File: config.mk
export PLATFORM = asap7
export DESIGN_NAME = dp_sequencer
export DESIGN_NICKNAME = d
export VERILOG_FILES = /design/src/rtl/dp_pkg.sv /design/src/rtl/dp_sequencer.sv
export SDC_FILE = /design/constraint.sdc
export NUM_CORES = 1
export LEC_CHECK = 0
export BUFFER_PORTS_ARGS = -buffer_cell BUFx2_ASAP7_75t_R
export CAP_MARGIN = 15
export CORE_MARGIN = 1
export CORE_UTILIZATION = 54
export CORNER = TC
export CTS_CLUSTER_DIAMETER = 25
export DETAILED_ROUTE_END_ITERATION = 8
export PLACE_DENSITY_LB_ADDON = 0.15
export RECOVER_POWER = 50
export SYNTH_ARGS = -nofsm -noshare
export SYNTH_HDL_FRONTEND = slang
export SYNTH_SLANG_ARGS = --single-unit
export TNS_END_PERCENT = 10
File: constraint.sdc
# times in ps, capacitances in fF
create_clock -name clk -period 320 [get_ports clk]
set_clock_uncertainty 20 [all_clocks]
set_input_delay 32 -clock clk [delete_from_list [all_inputs] [get_ports clk]]
set_output_delay 32 -clock clk [all_outputs]
set_load 1 [all_outputs]
File: src/rtl/dp_pkg.sv
// rtl/dp_pkg.sv - shared encodings and types for the alu_reg datapath sequencer
package dp_pkg;

  typedef enum logic [1:0] {
    OP_ALU_REG = 2'b00,
    OP_ALU_IMM = 2'b01,
    OP_LOAD    = 2'b10,
    OP_NOP     = 2'b11
  } op_e;

  typedef enum logic [1:0] {
    ST_IDLE = 2'b00,
    ST_EXEC = 2'b01,
    ST_WB   = 2'b10,
    ST_DONE = 2'b11
  } state_e;

  localparam logic [4:0] FS_AND   = 5'b00000;
  localparam logic [4:0] FS_ADD   = 5'b01000;
  localparam logic [4:0] FS_SHL   = 5'b10000;
  localparam logic [4:0] ZERO_REG = 5'd31;

  typedef struct packed {
    op_e         op;
    logic [4:0]  fs;
    logic        c0;
    logic [4:0]  rd;
    logic [4:0]  rn;
    logic [4:0]  rm;
    logic [63:0] imm;
    logic        setf;
    logic [63:0] data;
  } cmd_t;

  typedef struct packed {
    logic [4:0]  fs;
    logic        c0;
    logic [4:0]  addra;
    logic [4:0]  addrb;
    logic [4:0]  addrr;
    logic [63:0] k;
    logic        s;
    logic        w;
    logic        sel_ld;
    logic [63:0] ld_data;
    logic        done;
  } ctl_t;

endpackage

File: src/rtl/dp_sequencer.sv
// rtl/dp_sequencer.sv - command-driven micro-sequencer owning the alu_reg control word
module dp_sequencer
  import dp_pkg::*;
#(
  parameter int EXEC_CYCLES = 1,
  parameter bit ZERO_REG_EN = 1'b1
) (
  input  logic        clk,
  input  logic        rst,
  input  logic        cmd_valid,
  output logic        cmd_ready,
  input  logic [1:0]  cmd_op,
  input  logic [4:0]  cmd_fs,
  input  logic        cmd_c0,
  input  logic [4:0]  cmd_rd,
  input  logic [4:0]  cmd_rn,
  input  logic [4:0]  cmd_rm,
  input  logic [63:0] cmd_imm,
  input  logic        cmd_setf,
  input  logic [63:0] cmd_data,
  output logic [4:0]  fs,
  output logic        c0,
  output logic [4:0]  addrA,
  output logic [4:0]  addrB,
  output logic [4:0]  addrR,
  output logic [63:0] k,
  output logic        s,
  output logic        w,
  output logic        sel_ld,
  output logic [63:0] ld_data,
  input  logic [3:0]  status,
  output logic [3:0]  flags,
  output logic        done,
  output logic        busy
);

  state_e     state_q, state_d;
  logic [3:0] cnt_q;
  cmd_t       cmd_in, hold_q, hold_d;
  ctl_t       ctl_q, ctl_d;
  logic [3:0] flags_q;
  logic       accept;

  assign accept = cmd_valid && (state_q == ST_IDLE);

  always_comb begin
    cmd_in      = '0;
    cmd_in.op   = op_e'(cmd_op);
    cmd_in.fs   = cmd_fs;
    cmd_in.c0   = cmd_c0;
    cmd_in.rd   = cmd_rd;
    cmd_in.rn   = cmd_rn;
    cmd_in.rm   = cmd_rm;
    cmd_in.imm  = cmd_imm;
    cmd_in.setf = cmd_setf;
    cmd_in.data = cmd_data;
  end

  assign hold_d = accept ? cmd_in : hold_q;

  always_ff @(posedge clk) begin
    if (rst) begin
      state_q <= ST_IDLE;
    end else begin
      state_q <= state_d;
    end
  end

  always_comb begin
    state_d = state_q;
    case (state_q)
      ST_IDLE: begin
        if (accept) begin
          case (cmd_in.op)
            OP_ALU_REG, OP_ALU_IMM: state_d = ST_EXEC;
            OP_LOAD:                state_d = ST_WB;
            default:                state_d = ST_DONE;
          endcase
        end
      end
      ST_EXEC: if (cnt_q == 4'd0) state_d = ST_WB;
      ST_WB:   state_d = ST_DONE;
      default: state_d = ST_IDLE;
    endcase
  end

  // Control word is computed from the next state so every output leaves a flop.
  always_comb begin
    ctl_d = '0;
    if ((state_d == ST_EXEC) || (state_d == ST_WB)) begin
      if (hold_d.op == OP_LOAD) begin
        ctl_d.sel_ld  = 1'b1;
        ctl_d.ld_data = hold_d.data;
      end else begin
        ctl_d.fs    = hold_d.fs;
        ctl_d.c0    = hold_d.c0;
        ctl_d.addra = hold_d.rn;
        ctl_d.addrb = hold_d.rm;
        ctl_d.s     = (hold_d.op == OP_ALU_IMM);
        ctl_d.k     = (hold_d.op == OP_ALU_IMM) ? hold_d.imm : 64'd0;
      end
    end
    if (state_d == ST_WB) begin
      ctl_d.addrr = hold_d.rd;
      ctl_d.w     = !(ZERO_REG_EN && (hold_d.rd == ZERO_REG));
    end
    if (state_d == ST_DONE) begin
      ctl_d.done = 1'b1;
    end
  end

  always_ff @(posedge clk) begin
    if (rst) begin
      hold_q  <= '0;
      ctl_q   <= '0;
      cnt_q   <= 4'd0;
      flags_q <= 4'd0;
    end else begin
      hold_q <= hold_d;
      ctl_q  <= ctl_d;
      if (accept) begin
        cnt_q <= 4'(EXEC_CYCLES - 1);
      end else if ((state_q == ST_EXEC) && (cnt_q != 4'd0)) begin
        cnt_q <= cnt_q - 4'd1;
      end
      // Status is sampled while the write-back control word is on the datapath.
      if ((state_q == ST_WB) && hold_q.setf && (hold_q.op != OP_LOAD)) begin
        flags_q <= status;
      end
    end
  end

  assign cmd_ready = (state_q == ST_IDLE);
  assign busy      = (state_q != ST_IDLE);
  assign fs        = ctl_q.fs;
  assign c0        = ctl_q.c0;
  assign addrA     = ctl_q.addra;
  assign addrB     = ctl_q.addrb;
  assign addrR     = ctl_q.addrr;
  assign k         = ctl_q.k;
  assign s         = ctl_q.s;
  assign w         = ctl_q.w;
  assign sel_ld    = ctl_q.sel_ld;
  assign ld_data   = ctl_q.ld_data;
  assign done      = ctl_q.done;
  assign flags     = flags_q;

endmodule

==> out/metrics.yaml, run 1 <==
fillers: 1009
r2r_start: "state_q[0]$_SDFF_PP0_"
final.setup.tns_ps: -10.3
critPathBufInv: 3
io_pins: 318
layout_commonest_cell: "BUFx2"
yosys.area.top_type: "DFFHQNx1"
critPathMaxStageDelay_ps: 77
finalWirelength_um: 4370
ir_drop_uv: 5480
r2r_slack_ps: -4
layout_common_cells: "BUFx2, DFFHQNx1, OA211x2, INVx1, NAND2x1"
cts_tree: "built"
finalNetCount: 2194
gr-total-overflow: 0
hold_path_class: "in -> reg"
ant_nets: 0
clkSinkCount: 315
grt_pass1_wl_um: 5400
synth_top_area_frac: 0.573
core_um2: 292
grt_pass1_vias: 11600
start_util: 0.549
gp_congestion: 0.548
htree_levels: 2
grt_use_total: 0.110
synth-seq-cells: 315
io_buffers: 317
critical-path-top-delay-family: "buffers and inverters"
violations: "setup timing"
diodes: 0
worstSetupPathType: "reg -> reg"
syn2layout_area_growth_pct: 50.1
end_kind: "flop"
p_leak_nw: 226
cap_violations: 0
cts_buffers: 38
setup_viol: 7
postSynthCellCount: 1077
syn-num-nets: 1236
ys_seq_area_frac: 0.573
die_area_um2: 370
synthTopCellsByArea: "DFFHQNx1, OA211x2, NAND2x1, INVx1, BUFx2"
clk_latency_ps: 94
min_period_over_period: 1.01
dr_wl_m3_um: 2300
wl_m4_um: 491
rows: 63
critPathLaunch: "state_q[0]$_SDFF_PP0_"
grt_max_degree: 187
vias: 14400
syn_area_per_cell_um2: 0.149
die_h_um: 19.2
path_clk_slew_ps: 16
holdWs_ps: 3.69
place_hpwl_um: 2070
crit_path_start_kind: "flop"
slowest_stage: "DFFHQNx2"
yosysWarnings: 1
finalHoldViolCount: 0
tightest_slew_ps: 208
layout-drive-gt1-share: 0.677
die_width_um: 19.2
avgRoutedWirePerCell_um: 2.00
drtPass1Iterations: 4
path_cells: "NAND3x2, BUFx3, BUFx10, NAND2x1, OA211x2, BUFx2"
drcViolationCount: 0
cts_buffer_depth: 3
m2Wirelength_um: 1370
vias_per_cell: 6.61
timing.fmax_mhz: 3090
relSlewSlack: 0.350
period_minus_slack_ps: 324
final_max_slew_viol_count: 0
synth.distinct_cells: 23
cp.arrival_ps: 393
outcome: "finished with violations"
cts-root-buf: "BUFx4"
layout_setup_ws_ps: -3.79
p_per_area_nw_per_um2: 11800
syn-cell-area_um2: 160
first_iter_violations: 494
cp_data_required_time_ps: 390
hp-start: "cmd_imm[55]"
crit_path_max_fanout: 64
==> worst register-to-register path: stages (launching register included) <==
cell and delay (ps):
DFFHQNx2 77, NAND3x2 34, BUFx3 33, BUFx10 32, NAND2x1 59, OA211x2 43, BUFx2 21
==> metal layers <==
metal  part of all wire  vias to the layer above  GRT usage
M7                    0                        -          0
M6                    0                        0          0
M5                0.046                        0     0.0470
M4                 0.11                      230     0.0467
M3                 0.53                     1028      0.216
M2                 0.31                     7583      0.232
M1                    -                     5574          -
==> sequential cells by signal, indices dropped and copies added (netlist names), 4 cells and up <==
signal	cells
hold_q	152
addrB	5
addrR	5
ld_data	64
fs	5
addrA	5
cnt_q	4
flags	4
k	64
==> through the flow <==
stage | total power [W] | area (um^2) | std cells | setup WS, ps | utilization
after floorplan | 0.00170 | 160 | 1077 | 37.0 | -
after global placement | 0.00177 | 182 | 1450 | 19.0 | 0.624
after detailed placement | 0.00178 | 182 | 1450 | 11.3 | 0.624
after CTS | 0.00273 | 213 | 1814 | 4.14 | 0.731
after global routing | 0.00291 | 241 | 2182 | -8.00 | 0.824
final | 0.00285 | 241 | 2182 | -3.79 | 0.824
==> where the power goes <==
group	internal [W]	switching, W	leakage, nW
Sequential	0.00131	0.0000408	70.2
Combinational	0.000305	0.000263	144
Clock	0.000526	0.000399	12.0
Total	0.00214	0.000703	226
==> worst paths after layout <==
path | end | depth (start not counted)
worst max register to register | hold_q[119]$_SDFF_PP0_ | 6
worst min-delay path | k[55]$_SDFF_PP0_ | 5
worst max-delay path | hold_q[119]$_SDFF_PP0_ | 6
worst min register to register | cnt_q[3]$_SDFFE_PP0P_ | 2
==> cell families (layout without fill, tap and decap cells) <==
family / count (synthesis) / after routing / share of synthesized area
and+or+nand+nor: 182 / 182 / 0.101
AOI/OAI and AO/OA: 325 / 325 / 0.235
buffers and inverters: 255 / 1234 / 0.0917
DFF: 315 / 315 / 0.573
==> synth_stat cells, drive strengths merged <==
cell type / count
AND5: 2
AND4: 3
AOI21: 2
AOI211: 1
BUF: 86
NAND2: 156
OAI21: 1
OA21: 5
OR4: 1
OA211: 310
AND2: 5
INV: 169
NAND3: 1
OR2: 1
OR3: 2
OR5: 1
DFFHQN: 315
AND3: 7
AO21: 6
NOR2: 3
==> repair_timing <==
item	CTS	global route
setup buffers	0	3
hold buffers	303	364
endpoints found under the hold margin	310	216
setup endpoints to repair	0	182
resized for setup	0	7
==> layout make-up <==
type | count | area (um^2) | share of cell area
Multi-Input combinational cell | 507 | 54.1 | 0.225
Clock buffer | 61 | 9.07 | 0.0377
Sequential cell | 315 | 91.9 | 0.382
Timing Repair Buffer | 1004 | 74.7 | 0.310
Tap cell | 126 | 3.67 | 0.0153
Inverter | 169 | 7.42 | 0.0308
(Power assumes the default switching activity.)
==> inputs of run 2 (changes only) <==
==> constraint.sdc (replaced) <==
# times in ps, capacitances in fF
create_clock -name clk -period 320 [get_ports clk]
set_clock_uncertainty 20 [all_clocks]
set_input_delay 64 -clock clk [delete_from_list [all_inputs] [get_ports clk]]
set_output_delay 64 -clock clk [all_outputs]
set_load 1 [all_outputs]
==> run 2 against run 1 <==
  * The run still ends with setup timing unresolved
  * Critical path depth unchanged
  * Sequential share of layout area is 4.6 points higher
  * Core utilization fell by 8.9 points
  * Combinational power down 17%
  * Count of clock-buffer cells in the layout shrank 3
  * Critical path type unchanged
  * Largest power group unchanged
==> out/metrics.yaml, run 2 (synthesized netlist as in run 1, its figures left out) <==
worstSetupPathType: "reg -> reg"
top_register: "hold_q"
gr-total-overflow: 0
cp_data_required_time_ps: 383
final_max_slew_viol_count: 0
layout_common_cells: "BUFx2, DFFHQNx1, OA211x2, INVx1, NAND2x1"
die_h_um: 19.2
cts_buffer_depth: 3
diodes: 0
period_minus_slack_ps: 327
clk_latency_ps: 94
relSlewSlack: 0.246
avgRoutedWirePerCell_um: 1.86
io_pins: 318
layout-drive-gt1-share: 0.609
die_area_um2: 370
holdWs_ps: 7.77
p_leak_nw: 198
finalWirelength_um: 3410
fillers: 1284
cp.arrival_ps: 391
setup_viol: 22
largest_reg_flops: 152
crit_path_start_kind: "flop"
htree_levels: 2
clkSinkCount: 315
rows: 63
grt_pass1_vias: 11600
ant_nets: 0
hold_path_class: "in -> reg"
cts_tree: "built"
crit_path_max_fanout: 65
io_buffers: 317
end_kind: "flop"
layout_commonest_cell: "BUFx2"
ir_drop_uv: 5630
violations: "setup timing"
first_iter_violations: 359
min_period_over_period: 1.02
die_width_um: 19.2
finalHoldViolCount: 0
start_util: 0.549
place_hpwl_um: 2090
grt_max_degree: 157
cts-root-buf: "BUFx4"
layout_setup_ws_ps: -7.25
vias: 12100
core_um2: 292
cap_violations: 0
gp_congestion: 0.547
grt_pass1_wl_um: 5270
tightest_slew_ps: 241
drcViolationCount: 0
grt_use_total: 0.107
timing.fmax_mhz: 3060
outcome: "finished with violations"
cts_buffers: 37
power.total_w: 0.00270
finalNetCount: 1845
drtPass1Iterations: 4
syn2layout_area_growth_pct: 33.9
p_per_area_nw_per_um2: 12600
path_clk_slew_ps: 16
vias_per_cell: 6.59
[run 2: changes by cell type in the layout (fill, tap and decap cells not counted), sizes merged]
cell  change
INV       +1
BUF     -351
[run 2: final timing paths]
check / depth (start not counted) / to / slack (ps) / from
max: 6 / k[23]$_SDFF_PP0_ / -7 / state_q[1]$_SDFF_PP0_
max reg2reg: 6 / k[23]$_SDFF_PP0_ / -7 / state_q[1]$_SDFF_PP0_
min reg2reg: 2 / cnt_q[3]$_SDFFE_PP0P_ / 46 / cnt_q[3]$_SDFFE_PP0P_
min: 3 / hold_q[150]$_SDFF_PP0_ / 8 / cmd_op[0]
[run 2: timing repair]
item                                   CTS  global route
gates resized for setup                  1             3
setup buffers                            1             1
hold buffers                           304            14
endpoints found under the hold margin  308            15
pin swaps                                0             0
setup endpoints to repair                1            15
cloned                                   0             0
[run 2: layer usage]
layer  global-route usage  up-vias  wire (um)
M1                      -     4875          -
M2                  0.228     6241       1180
M3                  0.212      746       1610
M4                 0.0440      218        409
M5                 0.0406        0        204
M6                      0        0          0
M7                      0        -          0
[run 2: area by class of cell]
type / instances / area [um^2] / share of cell area
clock buffer: 58 / 8.47 / 0.0394
timing repair buffer: 656 / 49.3 / 0.230
tap: 126 / 3.67 / 0.0171
inverter: 169 / 7.42 / 0.0346
clock inverter: 1 / 0.0729 / 0.000339
sequential: 315 / 91.9 / 0.428
multi-input combinational: 507 / 53.9 / 0.251
[run 2: critical path, cell delays in order (launching register included)]
cell	delay (ps)
DFFHQNx2	66
BUFx6f	26
AND3x1	26
AND3x1	22
OA211x2	32
BUFx10	29
OA211x2	67
[run 2: through the flow]
stage	instances	util	setup TNS, ps	setup slack [ps]	instance area, um^2
floorplan	1077	-	0	37.0	160
global placement	1453	0.625	0	25.5	183
detailed placement	1453	0.625	0	19.2	183
CTS	1817	0.731	0	2.03	213
global route	1832	0.735	-214	-9.64	215
finish	1832	0.735	-105	-7.25	215
[run 2: where the power goes]
part	total [W]	internal [W]	switching, W
Clock	0.000877	0.000489	0.000388
Sequential	0.00135	0.00131	0.0000376
Combinational	0.000472	0.000244	0.000228
Total	0.00270	0.00205	0.000654
==> inputs of run 3 (changes only) <==
--- a/config.mk
+++ b/config.mk
@@ -8,7 +8,7 @@
 export BUFFER_PORTS_ARGS = -buffer_cell BUFx2_ASAP7_75t_R
 export CAP_MARGIN = 15
 export CORE_MARGIN = 1
-export CORE_UTILIZATION = 54
+export CORE_UTILIZATION = 55
 export CORNER = TC
 export CTS_CLUSTER_DIAMETER = 25
 export DETAILED_ROUTE_END_ITERATION = 8
==> constraint.sdc (replaced) <==
# times in ps, capacitances in fF
create_clock -name clk -period 389 [get_ports clk]
set_clock_uncertainty 20 [all_clocks]
set_input_delay 77.8 -clock clk [delete_from_list [all_inputs] [get_ports clk]]
set_output_delay 77.8 -clock clk [all_outputs]
set_load 1 [all_outputs]
==> run 3 against run 2 <==
  * Hold slack worse by 0.97 ps
  * Design area fell by 6.1%
  * Combinational power decreased by 24%
  * Highest routed layer unchanged
  * Wire length fell by 6.0%
  * The flow still finishes with violations (setup timing)
  * Largest cell class unchanged
  * Maximum frequency down 16%
  * Non-clock buffer count is 175 lower
  * Clock power is 20% lower
==> out/metrics.yaml, run 3 (synthesized netlist as in run 1, its figures left out) <==
gr-total-overflow: 0
hold_path_class: "in -> reg"
tightest_slew_ps: 280
syn2layout_area_growth_pct: 25.6
htree_levels: 2
grt_use_total: 0.103
vias: 11400
finalWirelength_um: 3210
crit_path_start_kind: "flop"
r2r_start: "state_q[1]$_SDFF_PP0_"
top_register: "hold_q"
p_clk_frac: 0.323
finalHoldViolCount: 0
cap_violations: 0
die_h_um: 19.1
largest_reg_flops: 152
cp_data_required_time_ps: 444
p_int_w: 0.00164
drtPass1Iterations: 4
layout-drive-gt1-share: 0.565
holdWs_ps: 6.79
violations: "setup timing"
clkSinkCount: 315
path_clk_slew_ps: 15
timing.rr.end: "ld_data[49]$_SDFF_PP0_"
worstSetupPathType: "reg -> reg"
period_minus_slack_ps: 390
place_hpwl_um: 2060
rows: 62
finalCoreUtilization: 0.708
io_pins: 318
grt_max_degree: 235
ant_nets: 0
avgRoutedWirePerCell_um: 1.94
finalNetCount: 1670
drcViolationCount: 0
start_util: 0.563
vias_per_cell: 6.86
cts_buffer_depth: 3
ff2ff_path_depth: 5
outcome: "finished with violations"
critPathLaunch: "state_q[1]$_SDFF_PP0_"
cts_buffers: 37
min_period_over_period: 1.00
relSlewSlack: 0.126
r2r_slack_ps: -1
ir_drop_uv: 4390
grt_pass1_wl_um: 5010
swShare: 0.242
crit_path_end: "ld_data[49]$_SDFF_PP0_"
clk_latency_ps: 92
cp.arrival_ps: 446
p_leak_nw: 185
layout_common_cells: "BUFx2, DFFHQNx1, OA211x2, INVx1, NAND2x1"
cts_tree: "built"
timing.fmax_mhz: 2560
diodes: 0
seqPwrFrac: 0.512
setup_viol: 7
first_iter_violations: 421
grt_pass1_vias: 10700
layout_commonest_cell: "BUFx2"
cts-root-buf: "BUFx4"
power.total_w: 0.00217
gp_congestion: 0.542
die_width_um: 19.1
p_per_area_nw_per_um2: 10800
layout_setup_ws_ps: -1.05
combPwrFrac: 0.164
io_buffers: 317
die_area_um2: 364
crit_path_max_fanout: 187
final_max_slew_viol_count: 0
switching_power_w: 0.000526
postCtsSetupRepairBufs: 0
core_um2: 285
end_kind: "flop"
==> run 3: cell count changes in the layout (fill, tap and decap cells not counted), moves of 2 or more <==
cell / previous run / this run
BUFx8: 34 / 32
DFFHQNx1: 313 / 315
BUFx3: 10 / 1
BUFx6f: 6 / 3
BUFx10: 4 / 2
NAND2x2: 0 / 2
DFFHQNx2: 2 / 0
NAND2x1: 156 / 154
BUFx2: 647 / 489
==> run 3: what timing repair did <==
| action | CTS | global route |
|---|---|---|
| hold endpoints to repair | 306 | 1 |
| setup endpoints to repair | 0 | 102 |
| hold buffers | 154 | 1 |
| gates resized for setup | 0 | 2 |
==> run 3: layout make-up <==
type | count | area (um^2)
inverters | 169 | 7.42
well taps | 124 | 3.62
flip-flops and latches | 315 | 91.9
repair buffers | 481 | 36.4
multi-input cells | 507 | 54.0
fillers | 1340 | 83.2
clock inverters | 1 | 0.102
clock buffers | 59 | 8.19
==> run 3: layer usage <==
layer	track usage	wire length [um]	part of all wire	up-vias
M1	-	-	-	4526
M2	0.223	1160	0.36	5882
M3	0.200	1450	0.45	737
M4	0.0445	381	0.12	214
M5	0.0418	208	0.065	0
M6	0	0	0	0
M7	0	0	0	-
==> run 3: how the worst min path moves through the flow <==
stage / from / endpoint / cells past startpoint
6_report: rst / state_q[1]$_SDFF_PP0_ / 3
5_1_grt: rst / state_q[1]$_SDFF_PP0_ / 3
4_1_cts: cmd_op[0] / hold_q[150]$_SDFF_PP0_ / 2
3_5_place_dp: cnt_q[3]$_SDFFE_PP0P_ / cnt_q[3]$_SDFFE_PP0P_ / 2
3_3_place_gp: cnt_q[3]$_SDFFE_PP0P_ / cnt_q[3]$_SDFFE_PP0P_ / 2
2_1_floorplan: cnt_q[3]$_SDFFE_PP0P_ / cnt_q[3]$_SDFFE_PP0P_ / 2
==> run 3: through the flow <==
stage	instances	instance area, um^2	TNS (ps)	setup WS (ps)
2_1_floorplan	1077	160	0	101
3_3_place_gp	1440	181	0	51.3
3_5_place_dp	1440	181	0	49.2
4_1_cts	1654	201	0	53.2
5_1_grt	1656	202	-1416	-28.1
6_report	1656	202	-4.15	-1.05
==> run 3: power groups by stage <==
stage	combinational, W	sequential [W]	clock (W)
global route	0.000377	0.00111	0.000739
CTS	0.000348	0.00111	0.000708
detailed placement	0.000319	0.00114	0
finish	0.000357	0.00111	0.000701
floorplan	0.000261	0.00114	0
global placement	0.000315	0.00114	0
==> run 3: critical path, stage by stage (launching register included) <==
cell and delay, ps:
DFFHQNx1 80, NAND3x1 43, BUFx24 44, BUFx24 43, NAND2x1 40, OA211x2 34
